Note: the PDK is modified. The flow below ran on IHP SG13G2 with a modified .lib file, in which the cells' delays, pin capacitances and power were randomly rescaled. The results are therefore not those of the original IHP SG13G2. The other PDK files (.lef, .gds, wire RC) are unchanged.

## src/rtl/ahb_posted_wbuf_if.sv

```systemverilog
// rtl/ahb_posted_wbuf_if.sv - AHB-lite bus bundle shared by the upstream and downstream ports
interface ahb_posted_wbuf_if #(
    parameter int AW = 32,
    parameter int DW = 64
);
    logic [AW-1:0] HADDR;
    logic [1:0]    HTRANS;
    logic          HWRITE;
    logic [2:0]    HSIZE;
    logic [DW-1:0] HWDATA;
    logic          HREADY;
    logic [DW-1:0] HRDATA;

    modport master (
        output HADDR, HTRANS, HWRITE, HSIZE, HWDATA,
        input  HREADY, HRDATA
    );

    modport slave (
        input  HADDR, HTRANS, HWRITE, HSIZE, HWDATA,
        output HREADY, HRDATA
    );
endinterface

```

## src/rtl/ahb_posted_wbuf.sv

```systemverilog
// rtl/ahb_posted_wbuf.sv - posted write buffer with strongly ordered reads and fence handshake
module ahb_posted_wbuf #(
    parameter int AW    = 32,
    parameter int DW    = 64,
    parameter int DEPTH = 4,
    parameter int CW    = 3
) (
    input  logic                HCLK,
    input  logic                HRESETn,
    ahb_posted_wbuf_if.slave    s_bus,
    ahb_posted_wbuf_if.master   m_bus,
    input  logic                fence_req,
    output logic                fence_ack,
    output logic [CW-1:0]       wb_count
);

    localparam int PW = (DEPTH > 1) ? $clog2(DEPTH) : 1;
    localparam logic [1:0] HTRANS_IDLE   = 2'b00;
    localparam logic [1:0] HTRANS_NONSEQ = 2'b10;

    typedef enum logic [2:0] {
        ST_IDLE,
        ST_WADDR,
        ST_WDATA,
        ST_RADDR,
        ST_RDATA
    } state_t;

    state_t         state_q, state_d;

    // upstream data-phase context captured at the address phase
    logic           dp_valid_q, dp_valid_d;
    logic           dp_write_q, dp_write_d;
    logic [AW-1:0]  dp_addr_q, dp_addr_d;
    logic [2:0]     dp_size_q, dp_size_d;

    // write FIFO
    logic [AW-1:0]  mem_addr_q [DEPTH];
    logic [2:0]     mem_size_q [DEPTH];
    logic [DW-1:0]  mem_data_q [DEPTH];
    logic [PW-1:0]  wr_ptr_q, wr_ptr_d;
    logic [PW-1:0]  rd_ptr_q, rd_ptr_d;
    logic [CW-1:0]  count_q, count_d;

    // registered downstream controls and upstream read data
    logic [AW-1:0]  m_haddr_q, m_haddr_d;
    logic [1:0]     m_htrans_q, m_htrans_d;
    logic           m_hwrite_q, m_hwrite_d;
    logic [2:0]     m_hsize_q, m_hsize_d;
    logic [DW-1:0]  m_hwdata_q, m_hwdata_d;
    logic [DW-1:0]  hrdata_q, hrdata_d;

    logic           full;
    logic           pop;
    logic           push;
    logic           rd_done;
    logic           rd_pending;
    logic           s_hready;
    logic [AW-1:0]  head_addr;
    logic [2:0]     head_size;
    logic           unused_htrans0;

    assign unused_htrans0 = s_bus.HTRANS[0];

    // upstream handshake: stall a write only when full with no pop, stall a read until it returns
    always_comb begin
        full       = (count_q == CW'(DEPTH));
        pop        = (state_q == ST_WDATA) && m_bus.HREADY;
        rd_done    = (state_q == ST_RDATA) && m_bus.HREADY;
        rd_pending = dp_valid_q && !dp_write_q;
        s_hready   = 1'b1;
        if (dp_valid_q) begin
            if (dp_write_q) begin
                s_hready = !full || pop;
            end else begin
                s_hready = rd_done;
            end
        end
        push = dp_valid_q && dp_write_q && s_hready;
        // an empty FIFO being pushed this cycle is bypassed so the drain starts one cycle later
        if (count_q == '0) begin
            head_addr = dp_addr_q;
            head_size = dp_size_q;
        end else begin
            head_addr = mem_addr_q[rd_ptr_q];
            head_size = mem_size_q[rd_ptr_q];
        end
    end

    // next-state for the upstream capture, FIFO pointers and drain FSM
    always_comb begin
        state_d    = state_q;
        dp_valid_d = dp_valid_q;
        dp_write_d = dp_write_q;
        dp_addr_d  = dp_addr_q;
        dp_size_d  = dp_size_q;
        wr_ptr_d   = wr_ptr_q;
        rd_ptr_d   = rd_ptr_q;
        count_d    = count_q + CW'(push) - CW'(pop);
        m_haddr_d  = m_haddr_q;
        m_htrans_d = m_htrans_q;
        m_hwrite_d = m_hwrite_q;
        m_hsize_d  = m_hsize_q;
        m_hwdata_d = m_hwdata_q;
        hrdata_d   = hrdata_q;

        if (s_hready) begin
            dp_valid_d = s_bus.HTRANS[1];
            if (s_bus.HTRANS[1]) begin
                dp_write_d = s_bus.HWRITE;
                dp_addr_d  = s_bus.HADDR;
                dp_size_d  = s_bus.HSIZE;
            end
        end

        if (push) begin
            wr_ptr_d = wr_ptr_q + PW'(1);
        end
        if (pop) begin
            rd_ptr_d = rd_ptr_q + PW'(1);
        end
        if (rd_done) begin
            hrdata_d = m_bus.HRDATA;
        end

        case (state_q)
            ST_IDLE: begin
                if (count_q != '0 || push) begin
                    state_d    = ST_WADDR;
                    m_htrans_d = HTRANS_NONSEQ;
                    m_hwrite_d = 1'b1;
                    m_haddr_d  = head_addr;
                    m_hsize_d  = head_size;
                end else if (rd_pending) begin
                    state_d    = ST_RADDR;
                    m_htrans_d = HTRANS_NONSEQ;
                    m_hwrite_d = 1'b0;
                    m_haddr_d  = dp_addr_q;
                    m_hsize_d  = dp_size_q;
                end
            end
            ST_WADDR: begin
                if (m_bus.HREADY) begin
                    state_d    = ST_WDATA;
                    m_htrans_d = HTRANS_IDLE;
                    m_hwdata_d = mem_data_q[rd_ptr_q];
                end
            end
            ST_WDATA: begin
                if (m_bus.HREADY) begin
                    state_d = ST_IDLE;
                end
            end
            ST_RADDR: begin
                if (m_bus.HREADY) begin
                    state_d    = ST_RDATA;
                    m_htrans_d = HTRANS_IDLE;
                end
            end
            ST_RDATA: begin
                if (m_bus.HREADY) begin
                    state_d = ST_IDLE;
                end
            end
            default: begin
                state_d = ST_IDLE;
            end
        endcase
    end

    // state registers; reset drops buffered writes and any in-flight downstream transfer
    always_ff @(posedge HCLK) begin
        if (!HRESETn) begin
            state_q    <= ST_IDLE;
            dp_valid_q <= 1'b0;
            dp_write_q <= 1'b0;
            dp_addr_q  <= '0;
            dp_size_q  <= '0;
            wr_ptr_q   <= '0;
            rd_ptr_q   <= '0;
            count_q    <= '0;
            m_haddr_q  <= '0;
            m_htrans_q <= HTRANS_IDLE;
            m_hwrite_q <= 1'b0;
            m_hsize_q  <= '0;
            m_hwdata_q <= '0;
            hrdata_q   <= '0;
        end else begin
            state_q    <= state_d;
            dp_valid_q <= dp_valid_d;
            dp_write_q <= dp_write_d;
            dp_addr_q  <= dp_addr_d;
            dp_size_q  <= dp_size_d;
            wr_ptr_q   <= wr_ptr_d;
            rd_ptr_q   <= rd_ptr_d;
            count_q    <= count_d;
            m_haddr_q  <= m_haddr_d;
            m_htrans_q <= m_htrans_d;
            m_hwrite_q <= m_hwrite_d;
            m_hsize_q  <= m_hsize_d;
            m_hwdata_q <= m_hwdata_d;
            hrdata_q   <= hrdata_d;
            if (push) begin
                mem_addr_q[wr_ptr_q] <= dp_addr_q;
                mem_size_q[wr_ptr_q] <= dp_size_q;
                mem_data_q[wr_ptr_q] <= s_bus.HWDATA;
            end
        end
    end

    assign s_bus.HREADY  = s_hready;
    assign s_bus.HRDATA  = rd_done ? m_bus.HRDATA : hrdata_q;
    assign m_bus.HADDR   = m_haddr_q;
    assign m_bus.HTRANS  = m_htrans_q;
    assign m_bus.HWRITE  = m_hwrite_q;
    assign m_bus.HSIZE   = m_hsize_q;
    assign m_bus.HWDATA  = m_hwdata_q;
    assign fence_ack     = fence_req && (count_q == '0) && (state_q == ST_IDLE);
    assign wb_count      = count_q;

endmodule

```

## src/flat_wrapper.sv

```systemverilog
// flat-port wrapper written by rule: the top's interface ports become plain ports
module ahb_posted_wbuf_flat 
#(
    parameter int AW    = 32,
    parameter int DW    = 64,
    parameter int DEPTH = 4,
    parameter int CW    = 3
)
  (HCLK, HRESETn, fence_req, fence_ack, wb_count, s_bus_HADDR, s_bus_HTRANS, s_bus_HWRITE, s_bus_HSIZE, s_bus_HWDATA, s_bus_HREADY, s_bus_HRDATA, m_bus_HADDR, m_bus_HTRANS, m_bus_HWRITE, m_bus_HSIZE, m_bus_HWDATA, m_bus_HREADY, m_bus_HRDATA);
  ahb_posted_wbuf_if #(.AW(AW), .DW(DW)) s_bus_i ();
  ahb_posted_wbuf_if #(.AW(AW), .DW(DW)) m_bus_i ();
  input  logic HCLK;
  input  logic HRESETn;
  input  logic fence_req;
  output logic fence_ack;
  output logic [CW-1:0] wb_count;
  input wire logic [$bits(s_bus_i.HADDR)-1:0] s_bus_HADDR;
  input wire logic [$bits(s_bus_i.HTRANS)-1:0] s_bus_HTRANS;
  input wire logic [$bits(s_bus_i.HWRITE)-1:0] s_bus_HWRITE;
  input wire logic [$bits(s_bus_i.HSIZE)-1:0] s_bus_HSIZE;
  input wire logic [$bits(s_bus_i.HWDATA)-1:0] s_bus_HWDATA;
  output wire logic [$bits(s_bus_i.HREADY)-1:0] s_bus_HREADY;
  output wire logic [$bits(s_bus_i.HRDATA)-1:0] s_bus_HRDATA;
  output wire logic [$bits(m_bus_i.HADDR)-1:0] m_bus_HADDR;
  output wire logic [$bits(m_bus_i.HTRANS)-1:0] m_bus_HTRANS;
  output wire logic [$bits(m_bus_i.HWRITE)-1:0] m_bus_HWRITE;
  output wire logic [$bits(m_bus_i.HSIZE)-1:0] m_bus_HSIZE;
  output wire logic [$bits(m_bus_i.HWDATA)-1:0] m_bus_HWDATA;
  input wire logic [$bits(m_bus_i.HREADY)-1:0] m_bus_HREADY;
  input wire logic [$bits(m_bus_i.HRDATA)-1:0] m_bus_HRDATA;
  assign s_bus_i.HADDR = s_bus_HADDR;
  assign s_bus_i.HTRANS = s_bus_HTRANS;
  assign s_bus_i.HWRITE = s_bus_HWRITE;
  assign s_bus_i.HSIZE = s_bus_HSIZE;
  assign s_bus_i.HWDATA = s_bus_HWDATA;
  assign s_bus_HREADY = s_bus_i.HREADY;
  assign s_bus_HRDATA = s_bus_i.HRDATA;
  assign m_bus_HADDR = m_bus_i.HADDR;
  assign m_bus_HTRANS = m_bus_i.HTRANS;
  assign m_bus_HWRITE = m_bus_i.HWRITE;
  assign m_bus_HSIZE = m_bus_i.HSIZE;
  assign m_bus_HWDATA = m_bus_i.HWDATA;
  assign m_bus_i.HREADY = m_bus_HREADY;
  assign m_bus_i.HRDATA = m_bus_HRDATA;
  ahb_posted_wbuf #(.AW(AW), .DW(DW), .DEPTH(DEPTH), .CW(CW)) u_core (.HCLK(HCLK), .HRESETn(HRESETn), .s_bus(s_bus_i), .m_bus(m_bus_i), .fence_req(fence_req), .fence_ack(fence_ack), .wb_count(wb_count));
endmodule
```

## config.mk

```make
export PLATFORM = ihp-sg13g2
export DESIGN_NAME = ahb_posted_wbuf_flat
export DESIGN_NICKNAME = d
export VERILOG_FILES = /design/src/rtl/ahb_posted_wbuf_if.sv /design/src/rtl/ahb_posted_wbuf.sv /design/src/flat_wrapper.sv
export SDC_FILE = /design/constraint.sdc
export NUM_CORES = 1
export LEC_CHECK = 0
export BUFFER_PORTS_ARGS = -buffer_cell sg13g2_buf_4
export CAP_MARGIN = 25
export CELL_PAD_IN_SITES_DETAIL_PLACEMENT = 1
export CELL_PAD_IN_SITES_GLOBAL_PLACEMENT = 1
export CORE_ASPECT_RATIO = 1.5
export CORE_MARGIN = 20
export CORE_UTILIZATION = 50
export CTS_BUF_LIST = sg13g2_buf_16
export CTS_CLUSTER_SIZE = 7
export DETAILED_ROUTE_END_ITERATION = 8
export GPL_TIMING_DRIVEN = 0
export LIB_FILES = /design/modified/sg13g2_stdcell_typ_1p20V_25C.lib
export PLACE_DENSITY = 0.94
export SKIP_LAST_GASP = 1
export SYNTH_ARGS = -nofsm -noshare
export SYNTH_HDL_FRONTEND = slang
export SYNTH_SLANG_ARGS = --single-unit
export TNS_END_PERCENT = 5
```

## constraint.sdc

```tcl
create_clock -name HCLK -period 6.3 [get_ports HCLK]
set_input_delay 0.63 -clock HCLK [delete_from_list [all_inputs] [get_ports HCLK]]
set_output_delay 0.63 -clock HCLK [all_outputs]
set_load 0.02 [all_outputs]
```

## ihp-sg13g2_excerpts/config.mk

```make
# From ihp-sg13g2/config.mk (excerpt)
# The design's config.mk overrides what is set with ?=.
export DONT_USE_CELLS += \
sg13g2_lgcp_1 \
sg13g2_sighold \
sg13g2_slgcp_1 \
sg13g2_dfrbp_2
export CORE_MARGIN ?= 17.5
export PLACE_DENSITY ?= 0.65
export MIN_ROUTING_LAYER    ?= Metal2
export MAX_ROUTING_LAYER    ?= Metal5
```

## ihp-sg13g2_excerpts/tech.lef

```lef
# From ihp-sg13g2/lef/sg13g2_tech.lef (excerpt)
LAYER Metal2
  TYPE ROUTING ;
  DIRECTION VERTICAL ;
  PITCH 0.48 ;
  WIDTH 0.20 ;
END Metal2
LAYER Metal3
  TYPE ROUTING ;
  DIRECTION HORIZONTAL ;
  PITCH 0.42 ;
  WIDTH 0.20 ;
END Metal3
LAYER Metal4
  TYPE ROUTING ;
  DIRECTION VERTICAL ;
  PITCH 0.48 ;
  WIDTH 0.20 ;
END Metal4
LAYER Metal5
  TYPE ROUTING ;
  DIRECTION HORIZONTAL ;
  PITCH 0.42 ;
  WIDTH 0.20 ;
END Metal5
# From ihp-sg13g2/lef/sg13g2_stdcell.lef (excerpt)
SITE CoreSite
  CLASS CORE ;
  SIZE 0.48 BY 3.78 ;
END CoreSite
```

## ihp-sg13g2_excerpts/setRC.tcl

```tcl
# From ihp-sg13g2/setRC.tcl (excerpt)
# Resistance in kohm and capacitance in pF, per um of wire. Final timing uses extracted values instead.
set_layer_rc -layer Metal2 -resistance 2.53519E-03 -capacitance 1.69121E-04
set_layer_rc -layer Metal3 -resistance 1.54329E-03 -capacitance 1.82832E-04
set_layer_rc -layer Metal4 -resistance 6.31424E-04 -capacitance 1.66454E-04
set_layer_rc -layer Metal5 -resistance 6.84051E-04 -capacitance 8.57431E-05
set_wire_rc -signal -resistance 2.07259E-03 -capacitance 1.73072E-04
set_wire_rc -clock -resistance 2.48603E-03 -capacitance 1.44812E-04
```

## ihp-sg13g2_excerpts/modified/cells.lib

```liberty
/* modified .lib: these are not the original PDK's values */
/* Excerpt of the modified library that the flow read. It holds, for a selection of cell families,
   the type with the most total area after synthesis (run 1). It also covers part of the worst setup
   path after layout (run 1). Some of that path's arcs have their delay table, with only the index
   points near the path's slews and loads. Of an arc's conditions, only those that set its delay on
   the path are kept. The other tables are samples, cut to their first index points. Everything else
   is left out. */
/* /design/modified/sg13g2_stdcell_typ_1p20V_25C.lib (modified) */
library (sg13g2_stdcell_typ_1p20V_25C) {
  delay_model : table_lookup;
  capacitive_load_unit (1,pf);
  leakage_power_unit : "1pW";
  time_unit : "1ns";
  voltage_unit : "1V";
  nom_voltage : 1.2;
  power_lut_template (POWER_7x7ds1) {
    variable_1 : input_transition_time;
    variable_2 : total_output_net_capacitance;
  }
  lu_table_template (TIMING_DELAY_7x7ds1) {
    variable_1 : input_net_transition;
    variable_2 : total_output_net_capacitance;
  }
  power_lut_template (passive_POWER_7x1ds1) {
    variable_1 : input_transition_time;
  }
  cell (sg13g2_a21oi_1) {
    area : 9.072;
    cell_leakage_power : 188.887;
    pin (Y) {
      direction : "output";
      function : "!((A1*A2)+B1)";
      timing () {
        related_pin : "A1";
        timing_sense : negative_unate;
        timing_type : combinational;
        cell_rise (TIMING_DELAY_7x7ds1) {
          index_1 ("0.0186, 0.0966, 0.174");
          index_2 ("0.001, 0.0234");
          values ( \
            "0.055354, 0.21087", \
            "0.0857244, 0.249171", \
            "0.102349, 0.281373" \
          );
        }
      }
      internal_power () {
        related_pin : "B1";
        rise_power (POWER_7x7ds1) {
          index_1 ("0.0186, 0.0966");
          index_2 ("0.001, 0.0234, 0.039");
          values ( \
            "0.0030426, 0.00364966, 0.00359366", \
            "0.00296195, 0.00331201, 0.00337718" \
          );
        }
      }
    }
    pin (A1) {
      direction : "input";
      capacitance : 0.00316462;
      rise_capacitance : 0.00313522;
      fall_capacitance : 0.00319402;
    }
    pin (A2) {
      direction : "input";
      capacitance : 0.00320196;
      rise_capacitance : 0.00325061;
      fall_capacitance : 0.00315332;
    }
    pin (B1) {
      direction : "input";
      capacitance : 0.0030222;
      rise_capacitance : 0.00309624;
      fall_capacitance : 0.00294818;
    }
  }
  cell (sg13g2_and2_1) {
    area : 9.072;
    cell_leakage_power : 200.911;
    pin (X) {
      direction : "output";
      function : "(A*B)";
    }
    pin (A) {
      direction : "input";
      capacitance : 0.00254256;
      rise_capacitance : 0.00254437;
      fall_capacitance : 0.00254074;
    }
    pin (B) {
      direction : "input";
      capacitance : 0.00253612;
      rise_capacitance : 0.0025895;
      fall_capacitance : 0.00248274;
    }
  }
  cell (sg13g2_and3_2) {
    area : 12.7008;
    pin (X) {
      direction : "output";
      function : "(A*B*C)";
      timing () {
        related_pin : "C";
        timing_sense : positive_unate;
        timing_type : combinational;
        cell_rise (TIMING_DELAY_7x7ds1) {
          index_1 ("0.174, 0.3294, 0.6408");
          index_2 ("0.001, 0.0468");
          values ( \
            "0.197487, 0.297864", \
            "0.237583, 0.34174", \
            "0.298899, 0.40928" \
          );
        }
      }
    }
    pin (A) {
      direction : "input";
      capacitance : 0.00255446;
      rise_capacitance : 0.00255073;
      fall_capacitance : 0.00255819;
    }
    pin (B) {
      direction : "input";
      capacitance : 0.00252396;
      rise_capacitance : 0.00257083;
      fall_capacitance : 0.00247709;
    }
    pin (C) {
      direction : "input";
      capacitance : 0.00252784;
      rise_capacitance : 0.00258596;
      fall_capacitance : 0.00246972;
    }
  }
  cell (sg13g2_buf_16) {
    area : 45.36;
    cell_leakage_power : 2133.5;
    pin (X) {
      direction : "output";
      function : "A";
    }
    pin (A) {
      direction : "input";
      capacitance : 0.0202894;
      rise_capacitance : 0.0206296;
      fall_capacitance : 0.0199492;
    }
  }
  cell (sg13g2_buf_8) {
    area : 23.5872;
    pin (X) {
      direction : "output";
      function : "A";
      timing () {
        related_pin : "A";
        timing_sense : positive_unate;
        timing_type : combinational;
        cell_fall (TIMING_DELAY_7x7ds1) {
          index_1 ("0.0186, 0.0966");
          index_2 ("0.001, 0.1872");
          values ( \
            "0.115995, 0.236595", \
            "0.184364, 0.30719" \
          );
        }
      }
    }
    pin (A) {
      direction : "input";
      capacitance : 0.0101933;
      rise_capacitance : 0.0103635;
      fall_capacitance : 0.010023;
    }
  }
  cell (sg13g2_dfrbpq_1) {
    area : 48.9888;
    cell_leakage_power : 678.986;
    pin (Q) {
      direction : "output";
      function : "IQ";
      timing () {
        related_pin : "CLK";
        timing_sense : non_unate;
        timing_type : rising_edge;
        cell_fall (TIMING_DELAY_7x7ds1) {
          index_1 ("0.0186, 0.0966");
          index_2 ("0.001, 0.0234, 0.039");
          values ( \
            "0.237599, 0.322042, 0.375346", \
            "0.295517, 0.380154, 0.433669" \
          );
        }
      }
    }
    pin (CLK) {
      direction : "input";
      capacitance : 0.00246502;
      rise_capacitance : 0.00264272;
      fall_capacitance : 0.00225769;
      internal_power () {
        rise_power (passive_POWER_7x1ds1) {
          index_1 ("0.0186, 0.0966, 0.174");
          values ( \
            "0.0198842, 0.0191889, 0.0192364" \
          );
        }
      }
    }
    pin (D) {
      direction : "input";
      capacitance : 0.00126346;
      rise_capacitance : 0.00125448;
      fall_capacitance : 0.00127245;
    }
    pin (RESET_B) {
      direction : "input";
      capacitance : 0.00452713;
      rise_capacitance : 0.00453597;
      fall_capacitance : 0.00451976;
    }
    ff (IQ,IQN) {
      clear : "RESET_B'";
      clocked_on : "CLK";
      next_state : "D";
    }
  }
  cell (sg13g2_inv_1) {
    area : 5.4432;
    cell_leakage_power : 63.0032;
    pin (Y) {
      direction : "output";
      function : "!(A)";
      timing () {
        related_pin : "A";
        timing_sense : negative_unate;
        timing_type : combinational;
        cell_rise (TIMING_DELAY_7x7ds1) {
          index_1 ("0.0186, 0.0966, 0.174");
          index_2 ("0.001, 0.0234, 0.039");
          values ( \
            "0.0298188, 0.123101, 0.185799", \
            "0.0577584, 0.1847, 0.249896", \
            "0.071716, 0.233493, 0.306294" \
          );
        }
      }
    }
    pin (A) {
      direction : "input";
      capacitance : 0.00335492;
      rise_capacitance : 0.00341546;
      fall_capacitance : 0.00329438;
    }
  }
  cell (sg13g2_mux2_1) {
    area : 18.144;
    cell_leakage_power : 453.264;
    pin (X) {
      direction : "output";
      function : "(!S*A0)+(S*A1)";
      timing () {
        related_pin : "S";
        timing_sense : negative_unate;
        timing_type : combinational;
        when : "(A0 * !A1)";
        cell_fall (TIMING_DELAY_7x7ds1) {
          index_1 ("0.174, 0.3294, 0.6408");
          index_2 ("0.001, 0.0234");
          values ( \
            "0.278303, 0.37318", \
            "0.322246, 0.417259", \
            "0.38652, 0.481568" \
          );
        }
      }
      internal_power () {
        related_pin : "S";
        rise_power (POWER_7x7ds1) {
          index_1 ("0.0186, 0.0966");
          index_2 ("0.001, 0.0234");
          values ( \
            "0.0102568, 0.0106868", \
            "0.0101535, 0.0105618" \
          );
        }
      }
    }
    pin (A0) {
      direction : "input";
      capacitance : 0.00314202;
      rise_capacitance : 0.00319;
      fall_capacitance : 0.00309403;
    }
    pin (A1) {
      direction : "input";
      capacitance : 0.00325961;
      rise_capacitance : 0.0033074;
      fall_capacitance : 0.00321182;
    }
    pin (S) {
      direction : "input";
      capacitance : 0.00570685;
      rise_capacitance : 0.00575915;
      fall_capacitance : 0.00565455;
    }
  }
  cell (sg13g2_nand2_1) {
    area : 7.2576;
    cell_leakage_power : 142.992;
    pin (Y) {
      direction : "output";
      function : "!(A*B)";
      timing () {
        related_pin : "A";
        timing_sense : negative_unate;
        timing_type : combinational;
        cell_rise (TIMING_DELAY_7x7ds1) {
          index_1 ("0.0186, 0.0966");
          index_2 ("0.001, 0.0234");
          values ( \
            "0.0286247, 0.109444", \
            "0.0550691, 0.163186" \
          );
        }
      }
    }
    pin (A) {
      direction : "input";
      capacitance : 0.00389601;
      rise_capacitance : 0.00395231;
      fall_capacitance : 0.0038397;
    }
    pin (B) {
      direction : "input";
      capacitance : 0.00402046;
      rise_capacitance : 0.00417964;
      fall_capacitance : 0.00386127;
    }
  }
  cell (sg13g2_nor2_1) {
    area : 7.2576;
    pin (Y) {
      direction : "output";
      function : "!(A+B)";
      timing () {
        related_pin : "B";
        timing_sense : negative_unate;
        timing_type : combinational;
        cell_rise (TIMING_DELAY_7x7ds1) {
          index_1 ("0.0186, 0.0966");
          index_2 ("0.001, 0.0234");
          values ( \
            "0.0418236, 0.198103", \
            "0.0688156, 0.239762" \
          );
        }
      }
    }
    pin (A) {
      direction : "input";
      capacitance : 0.00340556;
      rise_capacitance : 0.00337364;
      fall_capacitance : 0.00343748;
    }
    pin (B) {
      direction : "input";
      capacitance : 0.00326935;
      rise_capacitance : 0.0033519;
      fall_capacitance : 0.00318678;
    }
  }
  cell (sg13g2_nor2b_1) {
    area : 9.072;
    cell_leakage_power : 151.099;
    pin (Y) {
      direction : "output";
      function : "!(A+!B_N)";
    }
    pin (A) {
      direction : "input";
      capacitance : 0.0032743;
      rise_capacitance : 0.00335707;
      fall_capacitance : 0.00319153;
    }
    pin (B_N) {
      direction : "input";
      capacitance : 0.00253784;
      rise_capacitance : 0.00257167;
      fall_capacitance : 0.00250403;
    }
  }
  cell (sg13g2_o21ai_1) {
    area : 9.072;
    cell_leakage_power : 127.906;
    pin (Y) {
      direction : "output";
      function : "!((A1+A2)*B1)";
      timing () {
        related_pin : "A1";
        timing_sense : negative_unate;
        timing_type : combinational;
        cell_rise (TIMING_DELAY_7x7ds1) {
          index_1 ("0.0186, 0.0966");
          index_2 ("0.001, 0.0234, 0.039");
          values ( \
            "0.132346, 0.442781, 0.655348", \
            "0.18879, 0.506943, 0.720071" \
          );
        }
      }
    }
    pin (A1) {
      direction : "input";
      capacitance : 0.00461902;
      rise_capacitance : 0.00474593;
      fall_capacitance : 0.00449212;
    }
    pin (A2) {
      direction : "input";
      capacitance : 0.00457662;
      rise_capacitance : 0.00483273;
      fall_capacitance : 0.00432051;
    }
    pin (B1) {
      direction : "input";
      capacitance : 0.00439719;
      rise_capacitance : 0.00452048;
      fall_capacitance : 0.00427391;
    }
  }
  cell (sg13g2_or2_1) {
    area : 9.072;
    cell_leakage_power : 130.98;
    pin (X) {
      direction : "output";
      function : "(A+B)";
      timing () {
        related_pin : "A";
        timing_sense : positive_unate;
        timing_type : combinational;
        cell_rise (TIMING_DELAY_7x7ds1) {
          index_1 ("0.0186, 0.0966, 0.174");
          index_2 ("0.001, 0.0234");
          values ( \
            "0.081168, 0.176171", \
            "0.134684, 0.23044", \
            "0.169196, 0.266204" \
          );
        }
      }
    }
    pin (A) {
      direction : "input";
      capacitance : 0.00251812;
      rise_capacitance : 0.00250849;
      fall_capacitance : 0.00252775;
    }
    pin (B) {
      direction : "input";
      capacitance : 0.00234306;
      rise_capacitance : 0.00239594;
      fall_capacitance : 0.00229018;
    }
  }
  cell (sg13g2_tiehi) {
    area : 7.2576;
    cell_leakage_power : 69.6793;
    pin (L_HI) {
      direction : "output";
      function : "1";
    }
  }
  cell (sg13g2_xnor2_1) {
    area : 14.5152;
    cell_leakage_power : 270.726;
    pin (Y) {
      direction : "output";
      function : "!(A^B)";
      timing () {
        related_pin : "A";
        timing_sense : non_unate;
        timing_type : combinational;
        cell_rise (TIMING_DELAY_7x7ds1) {
          index_1 ("0.0186, 0.0966, 0.174");
          index_2 ("0.001, 0.0234, 0.039");
          values ( \
            "0.0799623, 0.27403, 0.40623", \
            "0.120449, 0.321317, 0.454052", \
            "0.145599, 0.362159, 0.496041" \
          );
        }
      }
    }
    pin (A) {
      direction : "input";
      capacitance : 0.00680237;
      rise_capacitance : 0.00684253;
      fall_capacitance : 0.00676221;
    }
    pin (B) {
      direction : "input";
      capacitance : 0.00615686;
      rise_capacitance : 0.00618263;
      fall_capacitance : 0.00613108;
    }
  }
}
```

The following results are with the modified .lib, not the original.
## Word-level counts from Yosys, hierarchy flattened

Memories as Yosys holds them, arrays and structs flattened. A register that Yosys moved wholly into a read port is not among the register bits.
Cells that the tools add are included.

- Register bits: 149
- Bits of input ports: 170
- Memories: 3
- Bits in writable memories: 396

- Eq/ne operators: 10
- Reductions and logical operators: 24
- Add/sub/neg operators: 4
- Muxes and demuxes: 28

Memories:

| name | words | width | read ports | clocked after Yosys merged registers in | write ports | RTL line | text |
|---|---|---|---|---|---|---|---|
| u_core.mem_data_q | 4 | 64 | 1 | 1 | 1 | ahb_posted_wbuf.sv:40 | `logic [DW-1:0] mem_data_q [DEPTH];` |
| u_core.mem_addr_q | 4 | 32 | 1 | 1 | 1 | ahb_posted_wbuf.sv:38 | `logic [AW-1:0] mem_addr_q [DEPTH];` |
| u_core.mem_size_q | 4 | 3 | 1 | 1 | 1 | ahb_posted_wbuf.sv:39 | `logic [2:0] mem_size_q [DEPTH];` |

Operators with widths:

| kind | count |
|---|---|
| $mux 32 | 3 |
| $mux 64 | 1 |
| $mux 3 | 8 |
| $mux 2 | 7 |
| $pmux 3 s4 | 1 |
| $logic_and 1x1->1 | 7 |
| $mux 1 | 7 |
| $eq 3x2->1 const B | 2 |
| $eq 3x3->1 const B | 2 |
| $logic_not 3->1 | 2 |
| $reduce_and 2->1 | 3 |
| $add 2x1->2 const B | 2 |
| $ne 2x1->1 const B | 2 |
| $ne 2x2->1 const B | 2 |
| $pmux 2 s2 | 1 |
| $reduce_and 4->1 | 1 |
| $reduce_bool 2->1 | 2 |
| $reduce_or 2->1 | 2 |
| $add 3x1->3 | 1 |
| $eq 3x1->1 const B | 1 |
| $logic_not 1->1 | 3 |
| $ne 3x1->1 const B | 1 |
| $reduce_and 3->1 | 1 |
| $reduce_bool 3->1 | 1 |
| 2 further kinds | 3 |

## Logic depth before layout (Yosys ltp)

Gate-level depths: netlist (run 1).

- Depth in word-level cells: 9
- Gate-level depth with buffers: 11
- Depth with buffers taken out: 5

## Worst setup path before layout (run 1)

Ideal clock, no wire load.

- Path type: input to register
- From: in m_bus_HREADY
- To: mem u_core.mem_addr_q[2][0]
- Library setup time: 0.197 ns
- Arrival time: 2.549 ns
- Stages on the path: 10
- Path buffers: 5
- Path slack: 3.554 ns
- Data required time: 6.103 ns
- Path through: buf_8 > and2_2 > buf_8 > and2_2 > buf_8 > o21ai_1 > nor4_2 > buf_8 > buf_16 > mux2_1

- Word-level cells in the longest chain between the ends: 8
- Elaborated cells between the ends (all ways): 9
- Classes of those cells: 5 x mux; 4 x reduce/logical

RTL lines:

| element | RTL line | text |
|---|---|---|
| start, declared | flat_wrapper.sv:29 | `input wire logic [$bits(m_bus_i.HREADY)-1:0] m_bus_HREADY;` |
| $logic_and 1x1->1 | ahb_posted_wbuf.sv:68 | `pop = (state_q == ST_WDATA) && m_bus.HREADY;` |
| $logic_or 1x1->1 | ahb_posted_wbuf.sv:74 | `s_hready = !full \|\| pop;` |
| $mux 1 (*) | ahb_posted_wbuf.sv:73 | `if (dp_write_q) begin` |
| $mux 1 (*) | ahb_posted_wbuf.sv:72 | `if (dp_valid_q) begin` |
| $logic_and 1x1->1 (*) | ahb_posted_wbuf.sv:79 | `push = dp_valid_q && dp_write_q && s_hready;` |
| $mux 1 (*) | ahb_posted_wbuf.sv:203 | `if (push) begin` |
| $mux 1 (*) | ahb_posted_wbuf.sv:173 | `if (!HRESETn) begin` |
| $mux 1 (implied by the code) (*) | ahb_posted_wbuf.sv:204 | `mem_addr_q[wr_ptr_q] <= dp_addr_q;` |
| end, declared | ahb_posted_wbuf.sv:38 |  |

Mark *: on every way between the ends. The rest lies on a longest branch, timed or not.

## Final worst setup path (run 1)

- From: reg u_core.state_q[1]
- To: out s_bus_HRDATA[5]

- Word-level cells in the longest chain between the ends: 3

RTL lines:

| element | RTL line | text |
|---|---|---|
| start, declared | ahb_posted_wbuf.sv:29 | `state_t state_q, state_d;` |
| start signal, assigned | ahb_posted_wbuf.sv:189 | `state_q <= state_d;` |
| $eq 3x3->1 | ahb_posted_wbuf.sv:69 | `rd_done = (state_q == ST_RDATA) && m_bus.HREADY;` |
| $logic_and 1x1->1 | ahb_posted_wbuf.sv:69 |  |
| $mux 64 | ahb_posted_wbuf.sv:212 | `assign s_bus.HRDATA = rd_done ? m_bus.HRDATA : hrdata_q;` |
| end, declared | flat_wrapper.sv:23 | `output wire logic [$bits(s_bus_i.HRDATA)-1:0] s_bus_HRDATA;` |

Every way passes these cells.

## Cells and area after synthesis (run 1), for the excerpt's cell types

Instances and area:

| library cell | count | area of all instances (sq um) |
|---|---|---|
| dfrbpq_1 | 610 | 29883.2 |
| mux2_1 | 462 | 8382.5 |
| a21oi_1 | 176 | 1596.7 |
| o21ai_1 | 101 | 916.3 |
| buf_16 | 18 | 816.5 |
| nand2_1 | 106 | 769.3 |
| buf_8 | 29 | 684.0 |
| and2_1 | 67 | 607.8 |
| nor2b_1 | 39 | 353.8 |
| nor2_1 | 13 | 94.3 |
| xnor2_1 | 3 | 43.5 |
| or2_1 | 3 | 27.2 |
| inv_1 | 4 | 21.8 |
| and3_2 | 1 | 12.7 |
| tiehi | 1 | 7.3 |
| other types (21) | 311 | 5630.0 |
| total | 1944 | 49846.9 |

## Cell delays on the worst setup path of the routed design (run 1)

Loads are pin plus wire capacitance. Wire resistance can move a delay away from a plain table lookup.

- Path type: register to output
- Launch clock arrival: 0.7432 ns

Arc by arc:

| library cell | pins | edge in and out | input wire delay (ns) | input transition (ns) | load (pF) | cell delay (ns) |
|---|---|---|---|---|---|---|
| dfrbpq_1 | CLK -> Q | rise -> fall | 0.0000 | 0.0490 | 0.0152 | 0.3137 |
| buf_8 | A -> X | fall -> fall | 0.0003 | 0.0844 | 0.0887 | 0.2303 |
| nor2_1 | B -> Y | fall -> rise | 0.0007 | 0.0901 | 0.0193 | 0.2049 |
| and3_2 | C -> X | rise -> rise | 0.0003 | 0.2098 | 0.0072 | 0.2203 |
| buf_2 | A -> X | rise -> rise | 0.0001 | 0.0484 | 0.0498 | 0.2661 |
| buf_1 | A -> X | rise -> rise | 0.0013 | 0.1991 | 0.0618 | 0.5192 |
| buf_2 | A -> X | rise -> rise | 0.0032 | 0.4710 | 0.0229 | 0.3930 |
| buf_1 | A -> X | rise -> rise | 0.0001 | 0.1273 | 0.0655 | 0.5054 |
| mux2_1 | S -> X | rise -> fall | 0.0014 | 0.4971 | 0.0160 | 0.4202 |
| buf_4 | A -> X | fall -> fall | 0.0002 | 0.1073 | 0.0277 | 0.2244 |

- Arrival time: 4.0489 ns
- Data required time: 5.6700 ns
- Path slack: 1.6211 ns

The following results are with the modified .lib, not the original.
==> results of run 1 <==
[how the worst max path moves through the flow]
stage                            from                  endpoint  slack, ps
detailed placement       m_bus_HREADY  u_core.mem_addr_q[0][27]       1770
CTS                 u_core.state_q[1]           s_bus_HRDATA[8]       1430
finish              u_core.state_q[1]           s_bus_HRDATA[5]       1620
global placement              HRESETn   u_core.m_bus.HWDATA[52]       3090
global route        u_core.state_q[1]           s_bus_HRDATA[8]       1200
floorplan                m_bus_HREADY   u_core.mem_addr_q[2][0]       3550
[registers in the layout (all words and copies together) (netlist names), named ones only]
register	flops
u_core.mem_data_q	256
u_core.mem_addr_q	128
u_core.hrdata_q	64
u_core.m_bus.HWDATA	64
u_core.dp_addr_q	32
u_core.m_bus.HADDR	32
u_core.mem_size_q	12
u_core.dp_size_q	3
u_core.m_bus.HSIZE	3
u_core.state_q	3
u_core.wb_count	3
u_core.rd_ptr_q	2
u_core.wr_ptr_q	2
u_core.dp_valid_q	1
u_core.dp_write_q	1
u_core.m_bus.HTRANS	1
u_core.m_bus.HWRITE	1
[per-stage QoR]
step / util (%) / setup WS [ps] / hold slack [ps]
global placement: 60.2 / 3090 / 483
CTS: 66.4 / 1430 / 68.6
finish: 66.4 / 1620 / 147
global route: 66.4 / 1200 / 61.3
floorplan: - / 3550 / 467
detailed placement: 61.2 / 1770 / 485
[power by group through the flow]
stage | Sequential, mW | Combinational, mW | Clock (mW)
2_1_floorplan | 10.2 | 0.667 | 0
3_3_place_gp | 10.2 | 1.11 | 0
3_5_place_dp | 10.2 | 1.20 | 0
4_1_cts | 10.1 | 1.25 | 6.20
5_1_grt | 10.1 | 1.33 | 6.35
6_report | 10.1 | 1.27 | 6.21
[area by class of cell]
class / instances / area (um^2) / share of cell area, %
clock buffers: 113 / 5130 / 7.85
clock inverters: 2 / 16.3 / 0.0250
inverters: 4 / 21.8 / 0.0334
repair buffers: 470 / 5850 / 8.96
flip-flops and latches: 610 / 29900 / 45.8
tie cells: 611 / 4430 / 6.80
plain buffers: 195 / 2690 / 4.12
multi-input cells: 1133 / 17200 / 26.4
[routing by layer]
layer,GRT usage [%],vias up,part of all wire (%)
Metal4,0.913,12,4.4
Metal2,38.1,10300,58
Metal1,-,9290,-
Metal3,18.4,710,38
Metal5,0,-,0.018
[cell usage in the layout (no fill, tap or decap), types with 2 or more instances in the layout]
| cell type | n |
|---|---|
| sg13g2_xnor2_1 | 3 |
| sg13g2_buf_16 | 131 |
| sg13g2_nor2_1 | 13 |
| sg13g2_nand3b_1 | 2 |
| sg13g2_a22oi_1 | 2 |
| sg13g2_buf_1 | 229 |
| sg13g2_and3_1 | 4 |
| sg13g2_and4_1 | 2 |
| sg13g2_tiehi | 610 |
| sg13g2_nand3_1 | 4 |
| sg13g2_and2_1 | 67 |
| sg13g2_nor2b_1 | 39 |
| sg13g2_buf_4 | 339 |
| sg13g2_or2_1 | 3 |
| sg13g2_nor3_1 | 2 |
| sg13g2_o21ai_1 | 101 |
| sg13g2_a21oi_1 | 176 |
| sg13g2_nand2_1 | 106 |
| sg13g2_mux4_1 | 99 |
| sg13g2_mux2_1 | 462 |
| sg13g2_dfrbpq_1 | 610 |
| sg13g2_buf_2 | 50 |
| sg13g2_and2_2 | 2 |
| sg13g2_xor2_1 | 3 |
| sg13g2_inv_1 | 5 |
| sg13g2_nand2b_1 | 35 |
| sg13g2_buf_8 | 29 |
[worst reg2reg max path, stage by stage (launching register included)]
cell	delay (ps)
sg13g2_dfrbpq_1	310
sg13g2_buf_8	230
sg13g2_and2_2	130
sg13g2_buf_8	150
sg13g2_and2_2	110
sg13g2_buf_8	150
sg13g2_o21ai_1	350
sg13g2_or4_1	280
sg13g2_buf_8	200
sg13g2_buf_8	160
sg13g2_buf_1	670
sg13g2_buf_16	420
sg13g2_buf_1	590
sg13g2_mux2_1	400
[kinds of logic (layout without fill, tap and decap cells)]
family | after synthesis | count (layout) | synth area share [%]
flip-flops | 610 | 610 | 59.9
multiplexers | 561 | 561 | 24.4
AND/OR/NAND/NOR | 284 | 284 | 4.86
buffers and inverters | 199 | 784 | 5.43
other | 2 | 611 | 0.0291
XOR/XNOR | 6 | 6 | 0.175
AO/OA/AOI/OAI | 282 | 282 | 5.17
==> flow_summary_export.csv, run 1 <==
group,metric,value,unit
worst_setup_path,startpoint_type,"register",
sta,timing_max_transition_violations_final,0,
drt,post_route_wl,137000,um
worst_setup_path,regToRegSetupSlack,1940,ps
drt,routed_via_density,6.47,
global_routing,grt_antenna_before_repair,0,
synthesis,mapped_area,0.0498,mm^2
sta,setup_repair_after_global_routing_missed_its_margin,"false",
final_layout,nets,3300,
synthesis,post-synth-top-count-cell,"sg13g2_dfrbpq_1",
worst_setup_path,crit_path_max_fanout,8,
power,worst_ir_drop_vdd,4.34,mV
floorplan,die-height,427,um
cts,setup_fix_bufs_post_cts,0,
sta,timing.clock.skew,20.4,ps
sta,clock.fmax,214,MHz
worst_setup_path,slowest_stage,"sg13g2_buf_1",
sta,drv_fanout,1,
worst_setup_path,required,5670,ps
place,buffer_ports.inserted,336,
worst_setup_path,critical_path_buf_inv_count,6,
sta,tns_setup,0,ps
drt,wire_per_inst,43.6,um
floorplan,num_rows,101,
min_path,timing.hold.worst.class,"in2reg",
drt,detail-route-antenna-nets,0,
sta,post-route-period-util,74.3,%
worst_setup_path,timing.rr.start,"u_core.state_q[1]",
sta,finalCriticalPeriod,4680,ps
cts,ctsLongestPathBuffers,3,
worst_setup_path,worstSetupPathDepth,9,
floorplan,die_w,298,um
synthesis,synth.ff_latch_count,610,
synthesis,synthDominantAreaCellType,"sg13g2_dfrbpq_1",
status,failed_checks,"max-fanout violations",
drt,dr_wl_metal3,51700,um
status,run_status,"finished with violations",
power,switching_share,11.4,%
flow_run,cap_violations,0,
synthesis,synth.yosys.seq_area_share,59.9,%
synthesis,synth_commonest_cells,"sg13g2_dfrbpq_1, sg13g2_mux2_1, sg13g2_a21oi_1, sg13g2_nand2_1, sg13g2_o21ai_1",
synthesis,synthTopCellsByArea,"sg13g2_dfrbpq_1, sg13g2_mux2_1, sg13g2_mux4_1, sg13g2_a21oi_1, sg13g2_o21ai_1",
cts,htree_levels,4,
floorplan,fp.dieArea,0.127,mm^2
final_layout,final_layout_size_suffix_gt1_share,17.8,%
min_path,whs_path_depth,3,
synthesis,syn_area_per_cell,25.6,um^2
worst_setup_path,crit_path_cell_trace,"buf_8 -> nor2_1 -> and3_2 -> buf_2 -> buf_1 -> buf_2 -> buf_1 -> mux2_1 -> buf_4",
final_layout,antenna-diode-count,0,
worst_setup_path,cp-end-kind,"output pin",
final_layout,final_cells,3138,
drt,metal4_wirelength,6020,um
power,power_report.internal_total,15.6,mW
power,fin_total_pwr,17.6,mW
power,net_switching_power_figure,2.00,mW
final_layout,final_area,0.0653,mm^2
power,power_share_of_the_sequential_group,57.4,%
global_routing,gr-total-overflow,0,
synthesis,synth-main-ff-cell,"sg13g2_dfrbpq_1",
global_routing,via_count_of_the_first_global_routing_pass,21400,
floorplan,coreArea,0.0982,mm^2
final_layout,fillerInstances,5257,
final_layout,syn2layout_area_growth,30.9,%
power,power_frac_comb,7.2,%
drt,routed-via-count,20300,
synthesis,synth.distinct_cells,36,
global_routing,grt_pass1_wl,196000,um
floorplan,io_pins,341,
place,gpl_wtd_cong,0.572,
floorplan,n_tap_cell,0,
drt,post-route-drc-count,0,
sta,max_slew_margin,60.5,%
worst_setup_path,timing.reg2reg.worst_path_depth,13,
cts,cts_tree,"done",
power,power.leakage,3000,nW
worst_setup_path,timing.critical_path.max_delay_family,"buffers and inverters",
min_path,hp-start,"s_bus_HADDR[26]",
sta,finalHoldViolCount,0,
worst_setup_path,cp_slowest_stage_delay,520,ps
place,post-dp-hpwl,93900,um
synthesis,syn-instance-count,1944,
drt,drtPass1Iterations,5,
worst_setup_path,worstReg2RegEnd,"u_core.mem_addr_q[0][30]",
power,share_clk_of_total_power,35.4,%
global_routing,gr-usage-all-layers,13.8,%
cts,clock-sinks,610,
cts,clock_latency_reported_for_the_late_side_of_the_worst_skew_pair,760,ps
min_path,timing.hold.worst_endpoint,"u_core.dp_addr_q[26]",
synthesis,post-synth-top-area-fraction,59.9,%
synthesis,synth.yosys.warnings,1,
sta,worstMarginPinSlew,991,ps
place,placement.cell_area,0.0601,mm^2
global_routing,pin_count_of_the_biggest_net_entering_global_routing,17,
worst_setup_path,data_arrival_time_of_the_critical_path,4050,ps
worst_setup_path,criticalPathCategory,"reg2out",
floorplan,initial_utilization,50.7,%
cts,clk_pin_slew,50,ps
power,p_per_area,269,mW/mm^2
cts,cts_made_buffers,105,
sta,final-setup-viol-count,0,
cts,postCtsHoldBufs,0,
cts,cts_root_buf,"sg13g2_buf_16",
drt,dr.first_iter.drc_count,1222,
drt,routedLengthmetal2,79000,um
cts,cts-resized-gates,0,
place,numPlacedInstances,3023,
No activity file was read; power rests on OpenSTA's default activity.
==> inputs of run 2 (changes only) <==
Clock period 6.3 ns to 4.8 ns, I/O delays scaled along.
The following results are with the modified .lib, not the original.
==> run 2 against run 1 <==
  * Die area did not move
  * Critical endpoint is now u_core.mem_addr_q[0][25]
  * Setup slack worse by 1400 ps
  * Non-clock buffer count increased by 66
  * Critical path depth up 5
  * The run still ends with max-fanout violations unresolved
  * Core utilization is 1.1 points higher
  * Global-route usage increased by 0.96 points
  * Largest cell class unchanged
  * Sequential power up 31%
==> flow_summary_export.csv, run 2 (synthesis results as in run 1) <==
group,metric,value,unit
status,run_status,"finished with violations",
status,failed_checks,"max-fanout violations",
floorplan,die-height,427,um
worst_setup_path,startpoint_type,"primary input",
floorplan,die_w,298,um
cts,htree_levels,4,
final_layout,antenna-diode-count,0,
cts,cts_tree,"done",
final_layout,max_flop_register,"u_core.mem_data_q",
place,buffer_ports.inserted,336,
place,gpl_wtd_cong,0.572,
power,fin_total_pwr,23.2,mW
min_path,hp-start,"s_bus_HWDATA[21]",
final_layout,area_occupied_by_registers,0.0299,mm^2
sta,drv_fanout,1,
sta,max_slew_margin,58.9,%
worst_setup_path,worstReg2RegEnd,"u_core.mem_addr_q[0][25]",
global_routing,gr-usage-all-layers,14.8,%
drt,detail-route-antenna-nets,0,
global_routing,via_count_of_the_first_global_routing_pass,21900,
drt,post-route-drc-count,0,
worst_setup_path,timing.reg2reg.worst_path_depth,13,
sta,setup_repair_after_global_routing_missed_its_margin,"false",
drt,dr_wl_metal3,53600,um
power,power_share_of_the_sequential_group,57.0,%
power,worst_ir_drop_vdd,9.25,mV
global_routing,grt_pass1_wl,207000,um
drt,post_route_wl,147000,um
worst_setup_path,cp_slowest_stage_delay,760,ps
place,numPlacedInstances,3023,
cts,clk_pin_slew,60,ps
worst_setup_path,critical_path_buf_inv_count,9,
power,power.leakage,2950,nW
flow_run,cap_violations,0,
final_layout,final_layout_size_suffix_gt1_share,17.4,%
sta,timing.clock.skew,17.9,ps
floorplan,coreArea,0.0982,mm^2
final_layout,most-common-layout-cells,"sg13g2_dfrbpq_1, sg13g2_tiehi, sg13g2_mux2_1",
final_layout,multi_input_area,0.0172,mm^2
cts,cts_made_buffers,105,
drt,wire_per_inst,45.7,um
floorplan,io_pins,341,
worst_setup_path,worstSetupPathDepth,14,
final_layout,reg.largest.list,"u_core.mem_data_q (256), u_core.mem_addr_q (128)",
floorplan,n_tap_cell,0,
sta,final-setup-viol-count,0,
final_layout,fillerInstances,5201,
sta,tns_setup,0,ps
drt,dr.first_iter.drc_count,1702,
sta,finalCriticalPeriod,4580,ps
final_layout,syn2layout_area_growth,33.1,%
final_layout,final_core_utilization,67.5,%
min_path,timing.hold.worst.class,"in2reg",
worst_setup_path,slowest_stage,"sg13g2_dlygate4sd3_1",
power,switching_share,11.8,%
worst_setup_path,crit_path_cell_trace,"dlygate4sd3_1 -> buf_8 -> and2_2 -> buf_8 -> and2_2 -> buf_8 -> o21ai_1 -> or4_1 -> buf_8 -> buf_8 -> buf_1 -> buf_16 -> buf_1 -> mux2_1",
worst_setup_path,criticalPathCategory,"in2reg",
power,power_report.internal_total,20.5,mW
worst_setup_path,timing.rr.start,"u_core.state_q[1]",
sta,post-route-period-util,95.3,%
place,post-dp-hpwl,93900,um
min_path,whs_path_depth,2,
final_layout,final_cells,3204,
sta,timing_max_transition_violations_final,0,
sta,finalHoldViolCount,0,
floorplan,num_rows,101,
drt,routed_via_density,6.58,
drt,routedLengthmetal2,84700,um
worst_setup_path,cp-end-kind,"register",
power,p_per_area,350,mW/mm^2
worst_setup_path,crit_path_max_fanout,8,
worst_setup_path,crit_path_frequent_cell,"sg13g2_buf_8",
sta,clock.fmax,219,MHz
power,power_frac_comb,7.6,%
min_path,timing.hold.worst_endpoint,"u_core.mem_data_q[3][21]",
worst_setup_path,timing.critical_path.max_delay_family,"buffers and inverters",
global_routing,pin_count_of_the_biggest_net_entering_global_routing,17,
sta,worstMarginPinSlew,1030,ps
final_layout,nets,3366,
drt,drtPass1Iterations,5,
drt,metal4_wirelength,8110,um
drt,routed-via-count,21100,
cts,cts_root_buf,"sg13g2_buf_16",
floorplan,fp.dieArea,0.127,mm^2
worst_setup_path,required,5360,ps
power,net_switching_power_figure,2.73,mW
power,share_clk_of_total_power,35.4,%
worst_setup_path,regToRegSetupSlack,430,ps
cts,clock_latency_reported_for_the_late_side_of_the_worst_skew_pair,760,ps
global_routing,grt_antenna_before_repair,0,
cts,clock-sinks,610,
cts,ctsLongestPathBuffers,3,
floorplan,initial_utilization,50.7,%
worst_setup_path,data_arrival_time_of_the_critical_path,5140,ps
final_layout,largest_reg_flops,256,
global_routing,gr-total-overflow,0,
[run 2: cell types whose count changed in the layout (fill, tap and decap cells not counted)]
cell                  delta
sg13g2_buf_1             -1
sg13g2_buf_2             +1
sg13g2_dlygate4sd3_1    +66
[run 2: per-stage QoR]
| step | cell area (um^2) | hold slack [ps] | setup WS, ps |
|---|---|---|---|
| final | 66300 | 74.6 | 223 |
| after global placement | 59100 | 483 | 1740 |
| after global routing | 66300 | 1.18 | 86.9 |
| after detailed placement | 60100 | 485 | 417 |
| after CTS | 66100 | 0.0352 | 84.2 |
| after floorplan | 54300 | 467 | 2200 |
[run 2: power by group through the flow]
stage | Sequential (mW) | Combinational (mW) | Clock (mW)
after floorplan | 13.4 | 0.875 | 0
after global placement | 13.4 | 1.46 | 0
after detailed placement | 13.4 | 1.58 | 0
after CTS | 13.2 | 1.68 | 8.14
after global routing | 13.3 | 1.84 | 8.38
final | 13.2 | 1.76 | 8.21
[run 2: worst max-delay path by stage]
stage	slack, ps	to	from
2_1_floorplan	2200	u_core.mem_addr_q[2][0]	m_bus_HREADY
3_3_place_gp	1740	u_core.m_bus.HWDATA[52]	HRESETn
3_5_place_dp	420	u_core.mem_addr_q[0][27]	m_bus_HREADY
4_1_cts	80	s_bus_HRDATA[8]	u_core.state_q[1]
5_1_grt	90	s_bus_HRDATA[13]	u_core.state_q[1]
6_report	220	u_core.mem_addr_q[0][25]	m_bus_HREADY
[run 2: area by class of cell]
| class | count | share of cell area (%) |
|---|---|---|
| inverter | 4 | 0.0328 |
| timing repair buffer | 536 | 10.4 |
| sequential | 610 | 45.0 |
| tie | 611 | 6.68 |
| multi-input combinational | 1133 | 26.0 |
| clock buffer | 113 | 7.73 |
| clock inverter | 2 | 0.0246 |
| buffer | 195 | 4.05 |
[run 2: layer usage]
layer	global-route usage, %	up-vias	part of all wire (%)
Metal5	0	-	0.062
Metal4	1.34	15	5.5
Metal3	19.0	861	37
Metal2	41.2	10800	58
Metal1	-	9426	-
[run 2: repair_timing]
action,4_1_cts,5_1_grt
setup buffers,0,0
hold endpoints to repair,62,20
setup endpoints to repair,0,40
hold buffers,51,15
resized for setup,0,1
==> inputs of run 3 (changes only) <==
Settings changed: CORE_MARGIN 20 to 22, CORE_UTILIZATION 50 to 30, PLACE_DENSITY 0.94 to 0.65, RECOVER_POWER from default to 50.
The following results are with the modified .lib, not the original.
==> run 3 against run 2 <==
  * The run still ends with max-fanout violations unresolved
  * Hold slack better by 62 ps
  * Sequential share of layout area decreased by 0.39 points
  * Global-route usage down 7.0 points
  * Largest cell class unchanged
==> flow_summary_export.csv, run 3 (synthesis results as in run 1) <==
group,metric,value,unit
drt,routed-via-count,18000,
global_routing,via_count_of_the_first_global_routing_pass,20200,
final_layout,final_core_utilization,40.6,%
worst_setup_path,cp-end-kind,"register",
floorplan,num_rows,131,
floorplan,n_tap_cell,0,
final_layout,max_flop_register,"u_core.mem_data_q",
worst_setup_path,required,5390,ps
worst_setup_path,criticalPathCategory,"in2reg",
sta,postLayoutSetupSlackWorst,293,ps
drt,post-route-drc-count,0,
global_routing,grt_antenna_before_repair,0,
floorplan,fp.dieArea,0.205,mm^2
drt,wire_per_inst,37.3,um
drt,routed_via_density,5.46,
place,gpl_wtd_cong,0.565,
status,run_status,"finished with violations",
floorplan,die-height,543,um
worst_setup_path,startpoint_type,"primary input",
sta,timing.clock.skew,11.8,ps
place,pre_cts_slack,112,ps
final_layout,final_cells,3288,
sta,finalCriticalPeriod,4510,ps
cts,cts_root_buf,"sg13g2_buf_16",
place,buffer_ports.inserted,336,
drt,post_route_wl,123000,um
drt,detail-route-antenna-nets,0,
cts,cts_made_buffers,105,
cts,ctsLongestPathBuffers,3,
place,post-dp-hpwl,94200,um
floorplan,coreArea,0.165,mm^2
final_layout,syn2layout_area_growth,34.2,%
cts,cts_tree,"done",
place,numPlacedInstances,3023,
cts,clock-sinks,610,
sta,clock.fmax,222,MHz
sta,drv_fanout,2,
global_routing,gr-total-overflow,0,
floorplan,io_pins,341,
sta,finalHoldViolCount,0,
worst_setup_path,data_arrival_time_of_the_critical_path,5100,ps
sta,final-setup-viol-count,0,
sta,max_slew_margin,59.6,%
power,fin_total_pwr,23.0,mW
min_path,timing.hold.worst.class,"in2reg",
drt,drtPass1Iterations,4,
final_layout,final_layout_size_suffix_gt1_share,13.7,%
cts,setup_fix_bufs_post_cts,0,
final_layout,fillerInstances,10600,
power,p_per_area,343,mW/mm^2
cts,clock_latency_reported_for_the_late_side_of_the_worst_skew_pair,780,ps
floorplan,initial_utilization,30.3,%
global_routing,gr-usage-all-layers,7.75,%
worst_setup_path,crit_path_max_fanout,8,
sta,setup_repair_after_global_routing_missed_its_margin,"true",
power,worst_ir_drop_vdd,6.17,mV
global_routing,pin_count_of_the_biggest_net_entering_global_routing,17,
sta,worstMarginPinSlew,1010,ps
final_layout,largest_reg_flops,256,
sta,timing_max_transition_violations_final,0,
flow_run,cap_violations,0,
final_layout,nets,3449,
final_layout,most-common-layout-cells,"sg13g2_dfrbpq_1, sg13g2_tiehi, sg13g2_mux2_1",
status,failed_checks,"max-fanout violations",
cts,clk_pin_slew,50,ps
drt,dr.first_iter.drc_count,661,
power,power.leakage,7910,nW
floorplan,die_w,377,um
sta,post-route-period-util,93.9,%
global_routing,grt_pass1_wl,174000,um
cts,htree_levels,4,
final_layout,reg.largest.list,"u_core.mem_data_q (256), u_core.mem_addr_q (128)",
==> run 3: layout make-up <==
type / instances / area, um^2 / area share (%)
sequential: 610 / 29900 / 44.7
antenna: 1 / 5.44 / 0.00813
clock buffer: 113 / 5130 / 7.66
timing repair buffer: 619 / 7530 / 11.3
buffer: 195 / 2660 / 3.98
inverter: 4 / 21.8 / 0.0325
tie: 611 / 4430 / 6.63
clock inverter: 2 / 16.3 / 0.0244
multi-input combinational: 1133 / 17200 / 25.8
==> run 3: per-layer routing <==
layer / up-vias / global-route usage [%] / wire (um)
Metal3: 93 / 12.1 / 53200
Metal2: 8259 / 19.5 / 68100
Metal4: 0 / 0.125 / 1260
Metal1: 9598 / - / -
Metal5: - / 0 / 0
==> run 3: worst max-delay path: stages <==
cell	delay, ps
sg13g2_dlygate4sd3_1	740
sg13g2_buf_8	250
sg13g2_and2_2	130
sg13g2_buf_1	180
sg13g2_and2_2	160
sg13g2_buf_8	150
sg13g2_o21ai_1	220
sg13g2_nor4_2	290
sg13g2_buf_8	310
sg13g2_buf_1	770
sg13g2_buf_8	450
sg13g2_buf_1	560
sg13g2_mux2_1	390
==> run 3: timing repair <==
item / 4_1_cts / 5_1_grt
endpoints found under the hold margin: 331 / 10
hold buffers: 139 / 10
setup endpoints to repair: 16 / 15
gates resized for setup: 1 / 1
==> run 3: worst paths after layout <==
path | startpoint | end | slack, ps | cells past startpoint
max | m_bus_HREADY | u_core.mem_addr_q[2][28] | 290 | 13
min | m_bus_HRDATA[60] | u_core.hrdata_q[60] | 140 | 3
max reg2reg | u_core.state_q[1] | u_core.mem_addr_q[2][28] | 450 | 12
min reg2reg | u_core.mem_data_q[0][21] | u_core.mem_data_q[0][21] | 500 | 1
==> run 3: where the power goes <==
part           switching, mW  internal (mW)  total, mW
Combinational          0.669          0.958       1.63
Sequential             0.118           13.1       13.2
Clock                   1.72           6.38       8.11
Total                   2.51           20.4       23.0
==> run 3: through the flow <==
stage | TNS, ps | cell area, um^2 | hold slack (ps)
2_1_floorplan | 0 | 54300 | 467
3_3_place_gp | 0 | 59100 | 483
3_5_place_dp | 0 | 60100 | 485
4_1_cts | 0 | 67500 | 0.549
5_1_grt | -128 | 66900 | 1.89
6_report | 0 | 66900 | 137
